### config.mk
export PLATFORM = ihp-sg13g2
export DESIGN_NAME = chip8_sprite_engine_flat
export DESIGN_NICKNAME = d
export VERILOG_FILES = /design/src/rtl/chip8_pkg.sv /design/src/rtl/chip8_sprite_engine_if.sv /design/src/rtl/chip8_pixel_addr.sv /design/src/rtl/chip8_sprite_engine.sv /design/src/flat_wrapper.sv
export SDC_FILE = /design/constraint.sdc
export NUM_CORES = 1
export LEC_CHECK = 0
export BUFFER_PORTS_ARGS = -buffer_cell sg13g2_buf_2
export CAP_MARGIN = 20
export CELL_PAD_IN_SITES_DETAIL_PLACEMENT = 0
export CELL_PAD_IN_SITES_GLOBAL_PLACEMENT = 1
export CORE_UTILIZATION = 43
export CTS_CLUSTER_SIZE = 8
export DETAILED_ROUTE_END_ITERATION = 12
export GPL_TIMING_DRIVEN = 0
export PLACE_DENSITY_LB_ADDON = 0.1
export SLEW_MARGIN = 20
export SYNTH_ARGS = -nofsm -noshare
export SYNTH_HDL_FRONTEND = slang
export SYNTH_SLANG_ARGS = --single-unit
### constraint.sdc
create_clock -name clk_in -period 3.13 [get_ports clk_in]
set_clock_uncertainty 0.2 [all_clocks]
set_input_delay 0.4695 -clock clk_in [delete_from_list [all_inputs] [get_ports clk_in]]
set_output_delay 0.4695 -clock clk_in [all_outputs]
set_load 0.01 [all_outputs]
### src/rtl/chip8_pkg.sv
// ============================================================================
//  Module      : chip8_pkg
//  Description : Shared types and constants for the CHIP-8/SCHIP sprite
//                draw engine: draw FSM state encoding, pixel word fill
//                values and the default (low-res) screen geometry.
//  Revision    : 1.0 - initial release
// ============================================================================
`default_nettype none

package chip8_pkg;

  // Draw FSM states, explicitly 3 bits wide
  typedef enum logic [2:0] {
    S_IDLE   = 3'd0,
    S_FETCH  = 3'd1,
    S_FWAIT  = 3'd2,
    S_PIX_RD = 3'd3,
    S_PIX_WR = 3'd4,
    S_DONE   = 3'd5
  } draw_state_t;

  // Fill bit of a pixel word; a lit pixel is this bit replicated PIXEL_W times
  localparam logic PIXEL_ON  = 1'b1;
  localparam logic PIXEL_OFF = 1'b0;

  // CHIP-8 low-res and SCHIP hi-res screen sizes
  localparam int SCREEN_W_DEFAULT = 64;
  localparam int SCREEN_H_DEFAULT = 32;
  localparam int SCREEN_W_SCHIP   = 128;
  localparam int SCREEN_H_SCHIP   = 64;

endpackage

`default_nettype wire

### src/rtl/chip8_sprite_engine_if.sv
// ============================================================================
//  Module      : chip8_sprite_engine_if
//  Description : Bus bundle between the sprite engine and its environment
//                (CPU start/status, program memory read port, vram port).
//                master : CPU + memories side
//                slave  : sprite engine side
//  Ports       : start_in, x_in, y_in, n_in, index_in, wrap_in  (request)
//                busy_out, done_out, collision_out                (status)
//                mem_rd_out, mem_addr_out, mem_data_in            (memory)
//                vram_rd_out, vram_we_out, vram_addr_out,
//                vram_rdata_in, vram_wdata_out                    (vram)
//  Revision    : 1.0 - initial release
// ============================================================================
`default_nettype none

interface chip8_sprite_engine_if #(
  parameter int ADDR_W  = 12,
  parameter int PIXEL_W = 32,
  parameter int VADDR_W = 11
);
  import chip8_pkg::*;

  logic               start_in;
  logic [7:0]         x_in;
  logic [7:0]         y_in;
  logic [3:0]         n_in;
  logic [ADDR_W-1:0]  index_in;
  logic               wrap_in;
  logic               busy_out;
  logic               done_out;
  logic               collision_out;
  logic               mem_rd_out;
  logic [ADDR_W-1:0]  mem_addr_out;
  logic [7:0]         mem_data_in;
  logic               vram_rd_out;
  logic               vram_we_out;
  logic [VADDR_W-1:0] vram_addr_out;
  logic [PIXEL_W-1:0] vram_rdata_in;
  logic [PIXEL_W-1:0] vram_wdata_out;

  modport master (
    output start_in, x_in, y_in, n_in, index_in, wrap_in,
    output mem_data_in, vram_rdata_in,
    input  busy_out, done_out, collision_out,
    input  mem_rd_out, mem_addr_out,
    input  vram_rd_out, vram_we_out, vram_addr_out, vram_wdata_out
  );

  modport slave (
    input  start_in, x_in, y_in, n_in, index_in, wrap_in,
    input  mem_data_in, vram_rdata_in,
    output busy_out, done_out, collision_out,
    output mem_rd_out, mem_addr_out,
    output vram_rd_out, vram_we_out, vram_addr_out, vram_wdata_out
  );

endinterface

`default_nettype wire

### src/rtl/chip8_pixel_addr.sv
// ============================================================================
//  Module      : chip8_pixel_addr
//  Description : Combinational pixel locator. Adds the sprite column/row to
//                the origin and either wraps the result onto the screen or
//                flags it invisible when it falls off the right/bottom edge.
//  Ports       : ox_in, oy_in   sprite origin (already reduced mod screen)
//                col_in, row_in sprite-relative column / row (0..15)
//                wrap_in        1 = wrap, 0 = clip
//                visible_out    pixel lies on screen (always 1 when wrapping)
//                addr_out       y*SCREEN_W + x of the (wrapped) pixel
//  Revision    : 1.0 - initial release
// ============================================================================
`default_nettype none

module chip8_pixel_addr
  import chip8_pkg::*;
#(
  parameter int SCREEN_W = SCREEN_W_DEFAULT,
  parameter int SCREEN_H = SCREEN_H_DEFAULT,
  parameter int XW       = $clog2(SCREEN_W),
  parameter int YW       = $clog2(SCREEN_H)
) (
  input  logic [XW-1:0]    ox_in,
  input  logic [YW-1:0]    oy_in,
  input  logic [3:0]       col_in,
  input  logic [3:0]       row_in,
  input  logic             wrap_in,
  output logic             visible_out,
  output logic [XW+YW-1:0] addr_out
);

  // Five spare bits hold the overflow past the screen edge (offset <= 15)
  logic [XW+4:0] px;
  logic [YW+4:0] py;

  assign px = (XW+5)'(ox_in) + (XW+5)'(col_in);
  assign py = (YW+5)'(oy_in) + (YW+5)'(row_in);

  // Screen sizes are powers of two, so overflow bits clear means on-screen
  assign visible_out = wrap_in | ((px[XW+4:XW] == 5'd0) && (py[YW+4:YW] == 5'd0));

  // Dropping the overflow bits is the modulo; concatenation is y*W + x
  assign addr_out = {py[YW-1:0], px[XW-1:0]};

endmodule

`default_nettype wire

### src/rtl/chip8_sprite_engine.sv
// ============================================================================
//  Module      : chip8_sprite_engine
//  Description : Multi-cycle CHIP-8/SCHIP DRW engine. Fetches sprite rows
//                from program memory and XOR-draws them into a word-per-pixel
//                framebuffer with one vram access per cycle, reporting
//                whether any lit pixel was turned off (collision).
//  Ports       : clk_in  clock, rising edge
//                rst_in  asynchronous active-high reset
//                bus     chip8_sprite_engine_if.slave (request, status,
//                        memory and vram ports)
//  Revision    : 1.0 - initial release
// ============================================================================
`default_nettype none

module chip8_sprite_engine
  import chip8_pkg::*;
#(
  parameter int SCREEN_W = SCREEN_W_DEFAULT,
  parameter int SCREEN_H = SCREEN_H_DEFAULT,
  parameter int ADDR_W   = 12,
  parameter int PIXEL_W  = 32,
  parameter int SCHIP_EN = 0
) (
  input  logic                 clk_in,
  input  logic                 rst_in,
  chip8_sprite_engine_if.slave bus
);

  localparam int XW      = $clog2(SCREEN_W);
  localparam int YW      = $clog2(SCREEN_H);
  localparam int VADDR_W = XW + YW;

  draw_state_t        state_q, state_d;
  logic [XW-1:0]      ox_q, ox_d;
  logic [YW-1:0]      oy_q, oy_d;
  logic [ADDR_W-1:0]  idx_q, idx_d;
  logic               wrap_q, wrap_d;
  logic               wide_q, wide_d;
  logic               byte_sel_q, byte_sel_d;
  logic [4:0]         rows_q, rows_d;
  logic [3:0]         row_q, row_d;
  logic [3:0]         col_q, col_d;
  logic [15:0]        bits_q, bits_d;
  logic               coll_q, coll_d;
  logic               busy_q, busy_d;
  logic               done_q, done_d;
  logic               mem_rd_q, mem_rd_d;
  logic [ADDR_W-1:0]  mem_addr_q, mem_addr_d;
  logic               vram_rd_q, vram_rd_d;
  logic               vram_we_q, vram_we_d;
  logic [VADDR_W-1:0] vram_addr_q, vram_addr_d;

  logic               advance;
  logic [3:0]         last_col;
  logic [5:0]         offset;
  logic               pix_visible;
  logic [VADDR_W-1:0] pix_addr;

  // Locates the pixel the FSM is about to visit, so the vram read strobe
  // and address can be registered on entry to PIX_RD
  chip8_pixel_addr #(
    .SCREEN_W (SCREEN_W),
    .SCREEN_H (SCREEN_H),
    .XW       (XW),
    .YW       (YW)
  ) u_pixel_addr (
    .ox_in       (ox_d),
    .oy_in       (oy_d),
    .col_in      (col_d),
    .row_in      (row_d),
    .wrap_in     (wrap_d),
    .visible_out (pix_visible),
    .addr_out    (pix_addr)
  );

  assign last_col = wide_q ? 4'd15 : 4'd7;

  // Next-state and datapath
  always_comb begin
    state_d    = state_q;
    ox_d       = ox_q;
    oy_d       = oy_q;
    idx_d      = idx_q;
    wrap_d     = wrap_q;
    wide_d     = wide_q;
    byte_sel_d = byte_sel_q;
    rows_d     = rows_q;
    row_d      = row_q;
    col_d      = col_q;
    bits_d     = bits_q;
    coll_d     = coll_q;
    advance    = 1'b0;

    case (state_q)
      S_IDLE: begin
        if (bus.start_in) begin
          // Origin always wraps: truncation is the modulo for power-of-2 screens
          ox_d       = XW'(bus.x_in);
          oy_d       = YW'(bus.y_in);
          idx_d      = bus.index_in;
          wrap_d     = bus.wrap_in;
          coll_d     = 1'b0;
          row_d      = 4'd0;
          col_d      = 4'd0;
          byte_sel_d = 1'b0;
          bits_d     = 16'h0000;
          if (bus.n_in != 4'd0) begin
            rows_d  = {1'b0, bus.n_in};
            wide_d  = 1'b0;
            state_d = S_FETCH;
          end else if (SCHIP_EN != 0) begin
            rows_d  = 5'd16;
            wide_d  = 1'b1;
            state_d = S_FETCH;
          end else begin
            rows_d  = 5'd0;
            wide_d  = 1'b0;
            state_d = S_DONE;
          end
        end
      end
      S_FETCH: state_d = S_FWAIT;
      S_FWAIT: begin
        // Leftmost byte lands in the top half so bit 15 is always the next pixel
        if (!byte_sel_q) begin
          bits_d = {bus.mem_data_in, 8'h00};
        end else begin
          bits_d = {bits_q[15:8], bus.mem_data_in};
        end
        if (wide_q && !byte_sel_q) begin
          byte_sel_d = 1'b1;
          state_d    = S_FETCH;
        end else begin
          byte_sel_d = 1'b0;
          col_d      = 4'd0;
          state_d    = S_PIX_RD;
        end
      end
      S_PIX_RD: begin
        // vram_rd_q was registered on entry, so it marks a pixel being drawn
        if (vram_rd_q) begin
          state_d = S_PIX_WR;
        end else begin
          advance = 1'b1;
        end
      end
      S_PIX_WR: begin
        if (bus.vram_rdata_in == {PIXEL_W{PIXEL_ON}}) begin
          coll_d = 1'b1;
        end
        advance = 1'b1;
      end
      S_DONE:  state_d = S_IDLE;
      default: state_d = S_IDLE;
    endcase

    if (advance) begin
      if (col_q == last_col) begin
        if (({1'b0, row_q} + 5'd1) == rows_q) begin
          state_d = S_DONE;
        end else begin
          row_d   = row_q + 4'd1;
          state_d = S_FETCH;
        end
      end else begin
        col_d   = col_q + 4'd1;
        bits_d  = {bits_q[14:0], 1'b0};
        state_d = S_PIX_RD;
      end
    end
  end

  // Registered outputs, decoded from the state being entered
  always_comb begin
    offset      = wide_d ? {1'b0, row_d, byte_sel_d} : {2'b00, row_d};
    busy_d      = (state_d != S_IDLE);
    done_d      = (state_d == S_DONE);
    mem_rd_d    = (state_d == S_FETCH);
    mem_addr_d  = mem_rd_d ? (idx_d + ADDR_W'(offset)) : mem_addr_q;
    vram_rd_d   = (state_d == S_PIX_RD) && bits_d[15] && pix_visible;
    vram_we_d   = (state_d == S_PIX_WR);
    // Address is held through PIX_WR so the write lands where the read was
    vram_addr_d = vram_rd_d ? pix_addr : vram_addr_q;
  end

  always_ff @(posedge clk_in or posedge rst_in) begin
    if (rst_in) begin
      state_q     <= S_IDLE;
      ox_q        <= '0;
      oy_q        <= '0;
      idx_q       <= '0;
      wrap_q      <= 1'b0;
      wide_q      <= 1'b0;
      byte_sel_q  <= 1'b0;
      rows_q      <= 5'd0;
      row_q       <= 4'd0;
      col_q       <= 4'd0;
      bits_q      <= 16'h0000;
      coll_q      <= 1'b0;
      busy_q      <= 1'b0;
      done_q      <= 1'b0;
      mem_rd_q    <= 1'b0;
      mem_addr_q  <= '0;
      vram_rd_q   <= 1'b0;
      vram_we_q   <= 1'b0;
      vram_addr_q <= '0;
    end else begin
      state_q     <= state_d;
      ox_q        <= ox_d;
      oy_q        <= oy_d;
      idx_q       <= idx_d;
      wrap_q      <= wrap_d;
      wide_q      <= wide_d;
      byte_sel_q  <= byte_sel_d;
      rows_q      <= rows_d;
      row_q       <= row_d;
      col_q       <= col_d;
      bits_q      <= bits_d;
      coll_q      <= coll_d;
      busy_q      <= busy_d;
      done_q      <= done_d;
      mem_rd_q    <= mem_rd_d;
      mem_addr_q  <= mem_addr_d;
      vram_rd_q   <= vram_rd_d;
      vram_we_q   <= vram_we_d;
      vram_addr_q <= vram_addr_d;
    end
  end

  assign bus.busy_out      = busy_q;
  assign bus.done_out      = done_q;
  assign bus.collision_out = coll_q;
  assign bus.mem_rd_out    = mem_rd_q;
  assign bus.mem_addr_out  = mem_addr_q;
  assign bus.vram_rd_out   = vram_rd_q;
  assign bus.vram_we_out   = vram_we_q;
  assign bus.vram_addr_out = vram_addr_q;
  // Read data only arrives in the PIX_WR cycle, so the inverted word is
  // formed combinationally there; the bus idles at zero otherwise
  assign bus.vram_wdata_out = vram_we_q ? (bus.vram_rdata_in ^ {PIXEL_W{PIXEL_ON}})
                                        : {PIXEL_W{PIXEL_OFF}};

endmodule

`default_nettype wire
### src/flat_wrapper.sv
// flat-port wrapper written by rule: the top's interface ports become plain ports
module chip8_sprite_engine_flat import chip8_pkg::*;
#(
  parameter int SCREEN_W = SCREEN_W_DEFAULT,
  parameter int SCREEN_H = SCREEN_H_DEFAULT,
  parameter int ADDR_W   = 12,
  parameter int PIXEL_W  = 32,
  parameter int SCHIP_EN = 0
)
  (clk_in, rst_in, bus_start_in, bus_x_in, bus_y_in, bus_n_in, bus_index_in, bus_wrap_in, bus_mem_data_in, bus_vram_rdata_in, bus_busy_out, bus_done_out, bus_collision_out, bus_mem_rd_out, bus_mem_addr_out, bus_vram_rd_out, bus_vram_we_out, bus_vram_addr_out, bus_vram_wdata_out);
  chip8_sprite_engine_if #(.ADDR_W(ADDR_W), .PIXEL_W(PIXEL_W)) bus_i ();
  input  logic clk_in;
  input  logic rst_in;
  input wire logic [$bits(bus_i.start_in)-1:0] bus_start_in;
  input wire logic [$bits(bus_i.x_in)-1:0] bus_x_in;
  input wire logic [$bits(bus_i.y_in)-1:0] bus_y_in;
  input wire logic [$bits(bus_i.n_in)-1:0] bus_n_in;
  input wire logic [$bits(bus_i.index_in)-1:0] bus_index_in;
  input wire logic [$bits(bus_i.wrap_in)-1:0] bus_wrap_in;
  input wire logic [$bits(bus_i.mem_data_in)-1:0] bus_mem_data_in;
  input wire logic [$bits(bus_i.vram_rdata_in)-1:0] bus_vram_rdata_in;
  output wire logic [$bits(bus_i.busy_out)-1:0] bus_busy_out;
  output wire logic [$bits(bus_i.done_out)-1:0] bus_done_out;
  output wire logic [$bits(bus_i.collision_out)-1:0] bus_collision_out;
  output wire logic [$bits(bus_i.mem_rd_out)-1:0] bus_mem_rd_out;
  output wire logic [$bits(bus_i.mem_addr_out)-1:0] bus_mem_addr_out;
  output wire logic [$bits(bus_i.vram_rd_out)-1:0] bus_vram_rd_out;
  output wire logic [$bits(bus_i.vram_we_out)-1:0] bus_vram_we_out;
  output wire logic [$bits(bus_i.vram_addr_out)-1:0] bus_vram_addr_out;
  output wire logic [$bits(bus_i.vram_wdata_out)-1:0] bus_vram_wdata_out;
  assign bus_i.start_in = bus_start_in;
  assign bus_i.x_in = bus_x_in;
  assign bus_i.y_in = bus_y_in;
  assign bus_i.n_in = bus_n_in;
  assign bus_i.index_in = bus_index_in;
  assign bus_i.wrap_in = bus_wrap_in;
  assign bus_i.mem_data_in = bus_mem_data_in;
  assign bus_i.vram_rdata_in = bus_vram_rdata_in;
  assign bus_busy_out = bus_i.busy_out;
  assign bus_done_out = bus_i.done_out;
  assign bus_collision_out = bus_i.collision_out;
  assign bus_mem_rd_out = bus_i.mem_rd_out;
  assign bus_mem_addr_out = bus_i.mem_addr_out;
  assign bus_vram_rd_out = bus_i.vram_rd_out;
  assign bus_vram_we_out = bus_i.vram_we_out;
  assign bus_vram_addr_out = bus_i.vram_addr_out;
  assign bus_vram_wdata_out = bus_i.vram_wdata_out;
  chip8_sprite_engine #(.SCREEN_W(SCREEN_W), .SCREEN_H(SCREEN_H), .ADDR_W(ADDR_W), .PIXEL_W(PIXEL_W), .SCHIP_EN(SCHIP_EN)) u_core (.clk_in(clk_in), .rst_in(rst_in), .bus(bus_i));
endmodule
==> results of run 1 <==
final cells by class:
cell class | count | area [µm²] | share of cell area
Multi-Input combinational cell | 397 | 4244 | 0.3725
Sequential cell | 86 | 4213 | 0.3698
Timing Repair Buffer | 175 | 1519 | 0.1333
Clock buffer | 17 | 749.3 | 0.06577
Buffer | 35 | 450.0 | 0.03950
Inverter | 30 | 163.3 | 0.01433
Clock inverter | 10 | 54.43 | 0.004778
placed cells by master (no fill, tap or decap), drive strengths merged:
cell,instances
buf,227
dfrbpq,86
nand2,64
o21ai,47
nor2b,43
inv,40
mux2,40
a21oi,25
a22oi,24
nor2,24
xnor2,23
nand4,13
nand3,12
and2,12
nand2b,12
nor3,11
xor2,9
a221oi,8
or2,6
a21o,6
nand3b,5
or4,4
and3,4
nor4,3
or3,1
and4,1
state kept, by name (all words and copies together), names as in the netlist, 3 cells and up:
name	flops
u_core.rows_q	4
u_core.bus.mem_addr_out	12
u_core.ox_q	6
u_core.idx_q	12
u_core.col_q	4
u_core.row_q	4
u_core.state_q	3
u_core.oy_q	5
u_core.bus.vram_addr_out	11
u_core.bits_q	16
tightest hold or removal path, cell delays in order (launching register included):
cell and delay, ns:
dfrbpq_1 0.17, nand2_1 0.03, o21ai_1 0.04
what timing repair did:
item,CTS,global route
setup endpoints to repair,8,8
endpoints found under the hold margin,0,0
resized for setup,2,3
setup buffers,1,6
pin swaps,1,4
layer usage:
metal | GRT usage | up-vias | share of wire
Metal4 | 0 | 0 | 0.013
Metal3 | 0.1569 | 59 | 0.51
Metal2 | 0.1955 | 2051 | 0.48
Metal1 | - | 2349 | -
Metal5 | 0 | - | 0
cells by family after synthesis:
group	synth area share
compound gates	0.1237
xor+xnor	0.05122
buf+inv	0.06762
mux	0.08062
simple gates	0.2123
flops	0.4645
how the worst max path moves through the flow:
stage                                      startpoint                                      end
after detailed placement                 bus_start_in  u_core.bus.vram_addr_out[1]$_DFFE_PP0P_
after global routing      u_core.state_q[1]$_DFF_PP0_  u_core.bus.vram_addr_out[5]$_DFFE_PP0P_
final                       u_core.row_q[1]$_DFF_PP0_  u_core.bus.vram_addr_out[5]$_DFFE_PP0P_
after global placement                         rst_in  u_core.bus.vram_addr_out[1]$_DFFE_PP0P_
after CTS                 u_core.state_q[1]$_DFF_PP0_  u_core.bus.vram_addr_out[1]$_DFFE_PP0P_
after floorplan                                rst_in               u_core.bits_q[0]$_DFF_PP0_
per-stage QoR:
step | power, W | hold WS (ns)
2_1_floorplan | 0.003371 | 0.06300
3_3_place_gp | 0.003817 | 0.07019
3_5_place_dp | 0.003896 | 0.07517
4_1_cts | 0.005057 | 0.08398
5_1_grt | 0.005319 | 0.08987
6_report | 0.005040 | 0.08055
report_power, final:
group | switching [W] | internal [W]
Combinational | 0.000899 | 0.000811
Sequential | 0.000117 | 0.00208
Clock | 0.000364 | 0.000774
==> results.sh, run 1 <==
export IMPL_min_period_ns=2.894
export IMPL_hold_depth=2
export IMPL_reg2reg_from="u_core.row_q[1]$_DFF_PP0_"
export IMPL_gp_congestion=0.6150
export IMPL_portBuffers=131
export IMPL_fp_row_count=38
export IMPL_hold_viol=0
export IMPL_tritoncts="built"
export IMPL_finalNetCount=818
export IMPL_cts_num_sinks=86
export IMPL_grtUsageTotal=0.08728
export IMPL_antenna_found_initial=0
export IMPL_crit_path_max_fanout=8
export IMPL_grt_pass1_wl_um=32100
export IMPL_period_share=0.9246
export IMPL_start_util=0.4356
export IMPL_leakage_nw=663.5
export IMPL_slew_violations=0
export IMPL_failed_checks="fanout limit"
export IMPL_htree_levels=4
export IMPL_clk_path_buf_depth=2
export IMPL_ys_seq_elements=86
export IMPL_fillers=1179
export IMPL_slowest_delay_ns=0.20
export IMPL_hp_class="register to register"
export IMPL_cp_arrival_ns=2.87
export IMPL_status="complete, but fails checks"
export IMPL_grt_pass1_vias=4718
export IMPL_final_antenna_net_count=0
export IMPL_syn_inst=548
export IMPL_synth_ff_type="dfrbpq_1"
export IMPL_end_kind="register"
export IMPL_placed_cells=716
export IMPL_fp_dieH_um=180.2
export IMPL_drc_errors=0
export IMPL_stdcell_count=750
export IMPL_crit_chain="buf_8 > buf_1 > nand2b_1 > mux2_1 > o21ai_1 > buf_4 > buf_2 > a21o_1 > buf_8 > mux2_1 > buf_8 > nor3_1 > nor3_1 > nor2b_1 > a22oi_1 > o21ai_1 > buf_8 > buf_2 > mux2_1"
export IMPL_synth_top_area_cell="dfrbpq_1"
export IMPL_clock_latency_ns=0.30
export IMPL_dp_hpwl_um=16620
export IMPL_die_area_mm2=0.03248
export IMPL_tns_ns=0
export IMPL_metal2_length_um=9988
export IMPL_dieWidth_um=180.2
export IMPL_r2r_slack_ns=0.24
export IMPL_cts_made_buffers=17
export IMPL_critPathKind="register to register"
export IMPL_post_synth_cell_area_avg_um2=16.55
export IMPL_clk_pin_slew_worst_paths_ns=0.03
export IMPL_dp_worst_setup_slack_ns=-0.4619
export IMPL_setup_viol=0
export IMPL_io_pins=137
export IMPL_worst_slew_pin_slew_ns=0.5959
export IMPL_drv_fanout=1
export IMPL_n_antenna_cell=0
export IMPL_route_detailed_wl_per_inst_um=27.72
export IMPL_cts_root_buf="buf_8"
export IMPL_syn_to_final_growth_pct=25.60
export IMPL_drt_total_wl_um=20790
export IMPL_cap_violations=0
export IMPL_yosysWarnings=1
export IMPL_yosysMostFrequentCell="dfrbpq_1"
export IMPL_hold_end="u_core.bus.mem_addr_out[1]$_DFFE_PP0P_"
export IMPL_cp_start_kind="register"
export IMPL_ctsHoldBuffers=0
export IMPL_powerDensity_mw_per_mm2=442.4
export IMPL_yosys_area_top_type_share=0.4645
export IMPL_crit_cells=19
export IMPL_cp_slowest_cell="dfrbpq_1"
export IMPL_synth_commonest_cells="dfrbpq_1 (86), nand2_1 (64), o21ai_1 (47), nor2b_1 (41), mux2_1 (37)"
export IMPL_grt_max_degree=17
export IMPL_drt_initial_drc_count=241
export IMPL_synth_seq_area_share=0.4645
export IMPL_utilization=0.5471
export IMPL_synth_nets=624
export IMPL_num_tap_cells=0
export IMPL_wl_metal4_um=276
export IMPL_timing_fmax_ghz=0.3455
export IMPL_yosys_top_cells_area="dfrbpq_1 (46%), mux2_1 (7.4%), nand2_1 (5.1%), o21ai_1 (4.7%), nor2b_1 (4.1%)"
export IMPL_worstHoldStart="u_core.bus.mem_addr_out[1]$_DFFE_PP0P_"
export IMPL_grt_overflow=0
export IMPL_crit_required_ns=3.11
export IMPL_crit_top_cell="buf_8"
export IMPL_avgViaCountPerCell=5.945
export IMPL_critPathTopFamily="buffers and inverters"
export IMPL_place_area_mm2=0.01053
export IMPL_drive_gt1_frac=0.2493
export IMPL_synth_distinct_cells=37
export IMPL_core_area_mm2=0.02082
export IMPL_vias=4459
export IMPL_rr_endpoint="u_core.bus.vram_addr_out[5]$_DFFE_PP0P_"
export IMPL_slew_headroom=0.7624
export IMPL_r2r_cells=19
export IMPL_synth_area_mm2=0.009070
export IMPL_fin_area_mm2=0.01139
export IMPL_routed_wl_metal3_um=10520
export IMPL_peakVddDrop_v=0.006272
export IMPL_setup_ws_ns=0.2360
export IMPL_dr_pass1_iters=4
export IMPL_critPathBufInv=8
Note: power is estimated with default switching activity, not from simulation.
==> run 2: changes to the inputs <==
--- a/config.mk
+++ b/config.mk
@@ -5,11 +5,12 @@
 export SDC_FILE = /design/constraint.sdc
 export NUM_CORES = 1
 export LEC_CHECK = 0
+export ABC_AREA = 1
 export BUFFER_PORTS_ARGS = -buffer_cell sg13g2_buf_2
 export CAP_MARGIN = 20
 export CELL_PAD_IN_SITES_DETAIL_PLACEMENT = 0
 export CELL_PAD_IN_SITES_GLOBAL_PLACEMENT = 1
-export CORE_UTILIZATION = 43
+export CORE_UTILIZATION = 41
 export CTS_CLUSTER_SIZE = 8
 export DETAILED_ROUTE_END_ITERATION = 12
 export GPL_TIMING_DRIVEN = 0
==> results.sh, run 2 <==
export IMPL_drive_gt1_frac=0.2710
export IMPL_finalNetCount=769
export IMPL_dr_pass1_iters=4
export IMPL_startpoint="u_core.state_q[1]$_DFF_PP0_"
export IMPL_portBuffers=131
export IMPL_final_cell_mix="buf_2 (139), dfrbpq_1 (86), nor2_1 (71)"
export IMPL_grt_max_degree=17
export IMPL_regMostFlops="u_core.bits_q"
export IMPL_core_area_mm2=0.01907
export IMPL_timing_fmax_ghz=0.3574
export IMPL_io_pins=137
export IMPL_r2r_cells=18
export IMPL_synth_seq_area_share=0.5210
export IMPL_yosys_top_cells_area="dfrbpq_1 (52%), nor2_1 (6.4%), o21ai_1 (4.7%), nand2_1 (4.7%), inv_1 (3.4%)"
export IMPL_grt_pass1_vias=4180
export IMPL_route_detailed_wl_per_inst_um=25.02
export IMPL_drv_fanout=1
export IMPL_crit_cells=18
export IMPL_slowest_delay_ns=0.21
export IMPL_post_synth_cell_area_avg_um2=15.79
export IMPL_crit_chain="inv_1 > nand3_1 > buf_2 > buf_2 > buf_2 > buf_2 > buf_1 > buf_2 > buf_1 > buf_2 > mux2_1 > nor2b_1 > a21o_1 > a21oi_2 > buf_2 > buf_1 > nor2_1 > a21oi_1"
export IMPL_cts_root_buf="buf_8"
export IMPL_synth_ff_type="dfrbpq_1"
export IMPL_syn_to_final_growth_pct=27.53
export IMPL_dp_hpwl_um=14180
export IMPL_pwr_share_clk=0.224
export IMPL_clk_pin_slew_worst_paths_ns=0.03
export IMPL_leakage_nw=608.6
export IMPL_largest_reg_flops=16
export IMPL_num_tap_cells=0
export IMPL_register_area_mm2=0.004213
export IMPL_worst_slew_pin_slew_ns=0.3541
export IMPL_synth_commonest_cells="dfrbpq_1 (86), nor2_1 (71), nand2_1 (52), inv_1 (51), o21ai_1 (42)"
export IMPL_synth_distinct_cells=29
export IMPL_peakVddDrop_v=0.01778
export IMPL_htree_levels=4
export IMPL_hold_viol=0
export IMPL_grtUsageTotal=0.07714
export IMPL_tritoncts="built"
export IMPL_grt_overflow=0
export IMPL_fin_area_mm2=0.01031
export IMPL_syn_inst=512
export IMPL_combinationalPowerShare=0.323
export IMPL_cts_setup_buffers=0
export IMPL_final_antenna_net_count=0
export IMPL_cp_start_kind="register"
export IMPL_avgViaCountPerCell=5.601
export IMPL_crit_path_max_fanout=8
export IMPL_synth_area_mm2=0.008087
export IMPL_gp_congestion=0.5298
export IMPL_clk_path_buf_depth=2
export IMPL_switching_share=0.2860
export IMPL_reg2reg_from="u_core.state_q[1]$_DFF_PP0_"
export IMPL_yosysWarnings=1
export IMPL_start_util=0.4240
export IMPL_synth_top_area_cell="dfrbpq_1"
export IMPL_synth_nets=588
export IMPL_p_int_w=0.003606
export IMPL_stdcell_count=701
export IMPL_period_share=0.8940
export IMPL_crit_required_ns=3.10
export IMPL_dieWidth_um=175.4
export IMPL_final_common_cell="buf_2"
export IMPL_drc_errors=0
export IMPL_powerDensity_mw_per_mm2=489.8
export IMPL_end_kind="register"
export IMPL_cap_violations=0
export IMPL_antenna_found_initial=0
export IMPL_ys_seq_elements=86
export IMPL_drt_total_wl_um=17540
export IMPL_slew_violations=0
export IMPL_switchingPower_w=0.001445
export IMPL_critPathTopFamily="buffers and inverters"
export IMPL_place_area_mm2=0.009500
export IMPL_clock_latency_ns=0.30
export IMPL_cts_num_sinks=86
export IMPL_critPathKind="register to register"
export IMPL_n_antenna_cell=0
export IMPL_r2r_slack_ns=0.33
export IMPL_critPathBufInv=11
export IMPL_whs_ns=0.09057
export IMPL_vias=3926
export IMPL_fillers=1113
export IMPL_crit_top_cell="buf_2"
export IMPL_rr_endpoint="u_core.bus.vram_addr_out[7]$_DFFE_PP0P_"
export IMPL_cp_arrival_ns=2.77
export IMPL_failed_checks="fanout limit"
export IMPL_cts_made_buffers=17
export IMPL_placed_cells=674
export IMPL_min_period_ns=2.798
export IMPL_hp_class="register to register"
export IMPL_slew_headroom=0.8588
export IMPL_cp_slowest_cell="mux2_1"
export IMPL_die_area_mm2=0.03078
export IMPL_fp_row_count=36
export IMPL_worstHoldStart="u_core.bits_q[3]$_DFF_PP0_"
export IMPL_multi_input_area_mm2=0.003415
export IMPL_fp_dieH_um=175.4
export IMPL_drt_initial_drc_count=171
export IMPL_rsz0062_at_grt="no"
export IMPL_status="complete, but fails checks"
export IMPL_crit_path_end="u_core.bus.vram_addr_out[7]$_DFFE_PP0P_"
export IMPL_grt_pass1_wl_um=27120
export IMPL_yosys_area_top_type_share=0.5210
export IMPL_pwr_share_seq=0.454
export IMPL_yosysMostFrequentCell="dfrbpq_1"
export IMPL_setup_viol=0
run 2: cell types whose count changed after synthesis, moves of 7 or more:
cell,previous run,this run
a22oi_1,24,15
a21oi_1,22,29
inv_1,30,51
buf_8,8,1
nor2_1,22,71
a221oi_1,8,0
nand2_1,64,52
nor3_1,9,1
and2_1,11,1
nand2_2,0,19
mux2_1,37,13
nand3_1,12,24
nor2b_1,41,8
run 2: worst register-to-register path: cells and delay by family (launching register included):
| kind | cells | stage delay, ns |
|---|---|---|
| AO/OA/AOI/OAI | 3 | 0.30 |
| flip-flops | 1 | 0.19 |
| AND/OR/NAND/NOR | 3 | 0.24 |
| multiplexers | 1 | 0.21 |
| buffers and inverters | 11 | 1.54 |
run 2: worst min-delay path by stage:
stage                                  end  cells after the start  slack [ns]
2_1_floorplan  u_core.bits_q[10]$_DFF_PP0_                      2        0.07
3_3_place_gp    u_core.bits_q[9]$_DFF_PP0_                      2        0.07
3_5_place_dp    u_core.bits_q[4]$_DFF_PP0_                      2        0.08
4_1_cts         u_core.bits_q[1]$_DFF_PP0_                      2        0.09
5_1_grt         u_core.bits_q[1]$_DFF_PP0_                      2        0.10
6_report        u_core.bits_q[4]$_DFF_PP0_                      2        0.09
run 2: metal layers:
layer | up-vias | GRT usage | wire [µm]
Metal3 | 67 | 0.1277 | 8307
Metal1 | 2112 | - | -
Metal5 | - | 0 | 0
Metal4 | 0 | 0 | 287
Metal2 | 1747 | 0.1871 | 8943
run 2: metrics by stage:
step | setup TNS [ns] | power [W] | util | worst slack, ns
finish | 0 | 0.005051 | 0.5407 | 0.3317
CTS | 0 | 0.005091 | 0.5404 | 0.08283
floorplan | 0 | 0.003401 | - | 0.7353
global placement | 0 | 0.003855 | 0.4863 | 0.08995
detailed placement | -3.851 | 0.003939 | 0.4981 | -0.3561
global route | 0 | 0.005347 | 0.5407 | 0.02100
run 2: power by group through the flow:
stage               clock network, W  registers, W  logic (W)
detailed placement                 0       0.00230    0.00163
global placement                   0       0.00230    0.00155
CTS                          0.00115       0.00229    0.00165
floorplan                          0       0.00231    0.00109
finish                       0.00113       0.00229    0.00163
global route                 0.00119       0.00232    0.00184
run 2: area by class of cell:
type / count / share of cell area
sequential: 86 / 0.4085
timing repair buffer: 162 / 0.1378
multi-input combinational: 353 / 0.3311
clock buffer: 17 / 0.07266
inverter: 55 / 0.02973
buffer: 18 / 0.01495
clock inverter: 10 / 0.005278
run 2: cells by family (layout without fill, tap and decap cells):
kind of cell | Yosys count | after routing | synth area share
AOI/OAI and AO/OA | 96 | 96 | 0.1162
xor gates and xnor gates | 29 | 29 | 0.05206
buffers and inverters | 73 | 262 | 0.05677
DFF | 86 | 86 | 0.5210
muxes | 13 | 13 | 0.02917
and+or+nand+nor | 215 | 215 | 0.2248
run 2: repair_timing:
action | 4_1_cts | 5_1_grt
hold buffers | 0 | 0
endpoints found under the hold margin | 0 | 0
setup endpoints to repair | 10 | 10
gates resized for setup | 2 | 3
==> run 3: changes to the inputs <==
--- a/config.mk
+++ b/config.mk
@@ -5,14 +5,13 @@
 export SDC_FILE = /design/constraint.sdc
 export NUM_CORES = 1
 export LEC_CHECK = 0
-export ABC_AREA = 1
-export BUFFER_PORTS_ARGS = -buffer_cell sg13g2_buf_2
 export CAP_MARGIN = 20
 export CELL_PAD_IN_SITES_DETAIL_PLACEMENT = 0
 export CELL_PAD_IN_SITES_GLOBAL_PLACEMENT = 1
-export CORE_UTILIZATION = 41
+export CORE_UTILIZATION = 49
 export CTS_CLUSTER_SIZE = 8
 export DETAILED_ROUTE_END_ITERATION = 12
+export DONT_BUFFER_PORTS = 1
 export GPL_TIMING_DRIVEN = 0
 export PLACE_DENSITY_LB_ADDON = 0.1
 export SLEW_MARGIN = 20
==> results.sh, run 3 (same netlist as run 1, synthesis figures left out) <==
export IMPL_status="complete, but fails checks"
export IMPL_failed_checks="fanout limit"
export IMPL_hp_class="primary input to register"
export IMPL_timing_fmax_ghz=0.3407
export IMPL_drv_fanout=1
export IMPL_io_pins=137
export IMPL_antenna_found_initial=0
export IMPL_n_antenna_cell=0
export IMPL_cts_num_sinks=86
export IMPL_crit_path_max_fanout=8
export IMPL_hold_viol=0
export IMPL_metal2_length_um=8869
export IMPL_cts_root_buf="buf_4"
export IMPL_vias=4070
export IMPL_stdcell_count=619
export IMPL_fp_dieH_um=171.1
export IMPL_die_area_mm2=0.02926
export IMPL_largest_reg_flops=16
export IMPL_dp_hpwl_um=15200
export IMPL_period_share=0.9377
export IMPL_switching_share=0.2888
export IMPL_critPathKind="register to register"
export IMPL_combinationalPowerShare=0.339
export IMPL_gp_congestion=0.5050
export IMPL_clk_path_buf_depth=2
export IMPL_grt_max_degree=17
export IMPL_finalNetCount=687
export IMPL_final_common_cell="dfrbpq_1"
export IMPL_end_kind="register"
export IMPL_pwr_share_seq=0.503
export IMPL_cap_violations=0
export IMPL_dr_pass1_iters=4
export IMPL_portBuffers=0
export IMPL_setup_ws_ns=0.1951
export IMPL_slew_violations=0
export IMPL_worst_slew_pin_slew_ns=0.5484
export IMPL_route_detailed_wl_per_inst_um=31.14
export IMPL_grt_pass1_wl_um=28860
export IMPL_routed_wl_metal3_um=10020
export IMPL_crit_required_ns=3.15
export IMPL_num_tap_cells=0
export IMPL_grt_pass1_vias=4170
export IMPL_leakage_nw=556.5
export IMPL_fin_area_mm2=0.009845
export IMPL_regMostFlops="u_core.bits_q"
export IMPL_dp_worst_setup_slack_ns=-0.2872
export IMPL_switchingPower_w=0.001287
export IMPL_clock_latency_ns=0.34
export IMPL_pwr_share_clk=0.158
export IMPL_dieWidth_um=171.1
export IMPL_cp_arrival_ns=2.95
export IMPL_tritoncts="built"
export IMPL_grtUsageTotal=0.08734
export IMPL_cp_start_kind="register"
export IMPL_final_cell_mix="dfrbpq_1 (86), nand2_1 (64), buf_1 (56)"
export IMPL_cts_made_buffers=17
export IMPL_peakVddDrop_v=0.009789
export IMPL_wl_metal4_um=393
export IMPL_p_int_w=0.003170
export IMPL_setup_viol=0
export IMPL_utilization=0.5497
export IMPL_syn_to_final_growth_pct=8.542
export IMPL_fp_row_count=35
export IMPL_drive_gt1_frac=0.08885
export IMPL_slew_headroom=0.7813
export IMPL_drc_errors=0
export IMPL_drt_total_wl_um=19280
export IMPL_grt_overflow=0
export IMPL_place_area_mm2=0.009317
export IMPL_core_area_mm2=0.01791
export IMPL_min_period_ns=2.935
export IMPL_ctsHoldBuffers=0
export IMPL_start_util=0.5065
export IMPL_clk_pin_slew_worst_paths_ns=0.04
export IMPL_powerDensity_mw_per_mm2=452.8
export IMPL_placed_cells=582
export IMPL_final_antenna_net_count=0
export IMPL_whs_ns=0.06300
export IMPL_htree_levels=4
export IMPL_avgViaCountPerCell=6.575
export IMPL_drt_initial_drc_count=271
[run 3: worst max-delay path, stage by stage (launching register included)]
cell and delay, ns:
dfrbpq_1 0.20, buf_16 0.09, buf_1 0.15, nor2b_2 0.13, a22oi_1 0.16, buf_8 0.13, buf_1 0.16, nand2b_2 0.14
nand3_1 0.10, a221oi_1 0.22, o21ai_1 0.14, a21oi_2 0.13, and2_2 0.14, a22oi_1 0.08, o21ai_1 0.16, buf_8 0.12
buf_2 0.17, mux2_1 0.20
[run 3: routing by layer]
layer / vias to the layer above / part of all wire / track usage
Metal1: 2087 / - / -
Metal2: 1909 / 0.46 / 0.1974
Metal3: 74 / 0.52 / 0.1554
Metal4: 0 / 0.020 / 0
Metal5: - / 0 / 0
[run 3: what timing repair did]
| action | 4_1_cts | 5_1_grt |
|---|---|---|
| endpoints found under the setup margin | 8 | 8 |
| resized for setup | 2 | 2 |
| setup buffers | 0 | 7 |
| cloned | 0 | 0 |
| pin swaps | 0 | 4 |
[run 3: worst paths after layout]
path                                             startpoint                                      end  slack, ns  cells after the start
worst min register to register  u_core.bits_q[10]$_DFF_PP0_              u_core.bits_q[11]$_DFF_PP0_       0.09                      2
min in group asynchronous                            rst_in   u_core.bus.mem_addr_out[4]$_DFFE_PP0P_       0.45                      3
worst max-delay path            u_core.state_q[1]$_DFF_PP0_  u_core.bus.vram_addr_out[3]$_DFFE_PP0P_       0.20                     17
max in group asynchronous                            rst_in               u_core.idx_q[11]$_DFF_PP0_       1.73                      5
worst min-delay path                            bus_n_in[2]             u_core.rows_q[2]$_DFFE_PP0P_       0.06                      1
worst max register to register  u_core.state_q[1]$_DFF_PP0_  u_core.bus.vram_addr_out[3]$_DFFE_PP0P_       0.20                     17
[run 3: layout make-up]
| cell class | instances | area, µm² |
|---|---|---|
| clock buffers | 17 | 391.9 |
| plain buffers | 35 | 450.0 |
| flip-flops and latches | 86 | 4213 |
| clock inverters | 10 | 54.43 |
| repair buffers | 44 | 328.4 |
| fillers | 989 | 8063 |
| multi-input cells | 397 | 4244 |
| inverters | 30 | 163.3 |
[run 3: stage by stage]
stage	TNS, ns	power (W)
6_report	0	0.004457
5_1_grt	-0.01648	0.004708
3_3_place_gp	0	0.003669
2_1_floorplan	0	0.003371
4_1_cts	0	0.004462
3_5_place_dp	-2.097	0.003751
[run 3: power groups by stage]
stage	Clock [W]	Combinational (W)	Sequential, W
after detailed placement	0	0.00149	0.00227
after global routing	0.000757	0.00167	0.00228
after CTS	0.000716	0.00149	0.00225
after floorplan	0	0.00116	0.00221
final	0.000705	0.00151	0.00224
after global placement	0	0.00140	0.00227
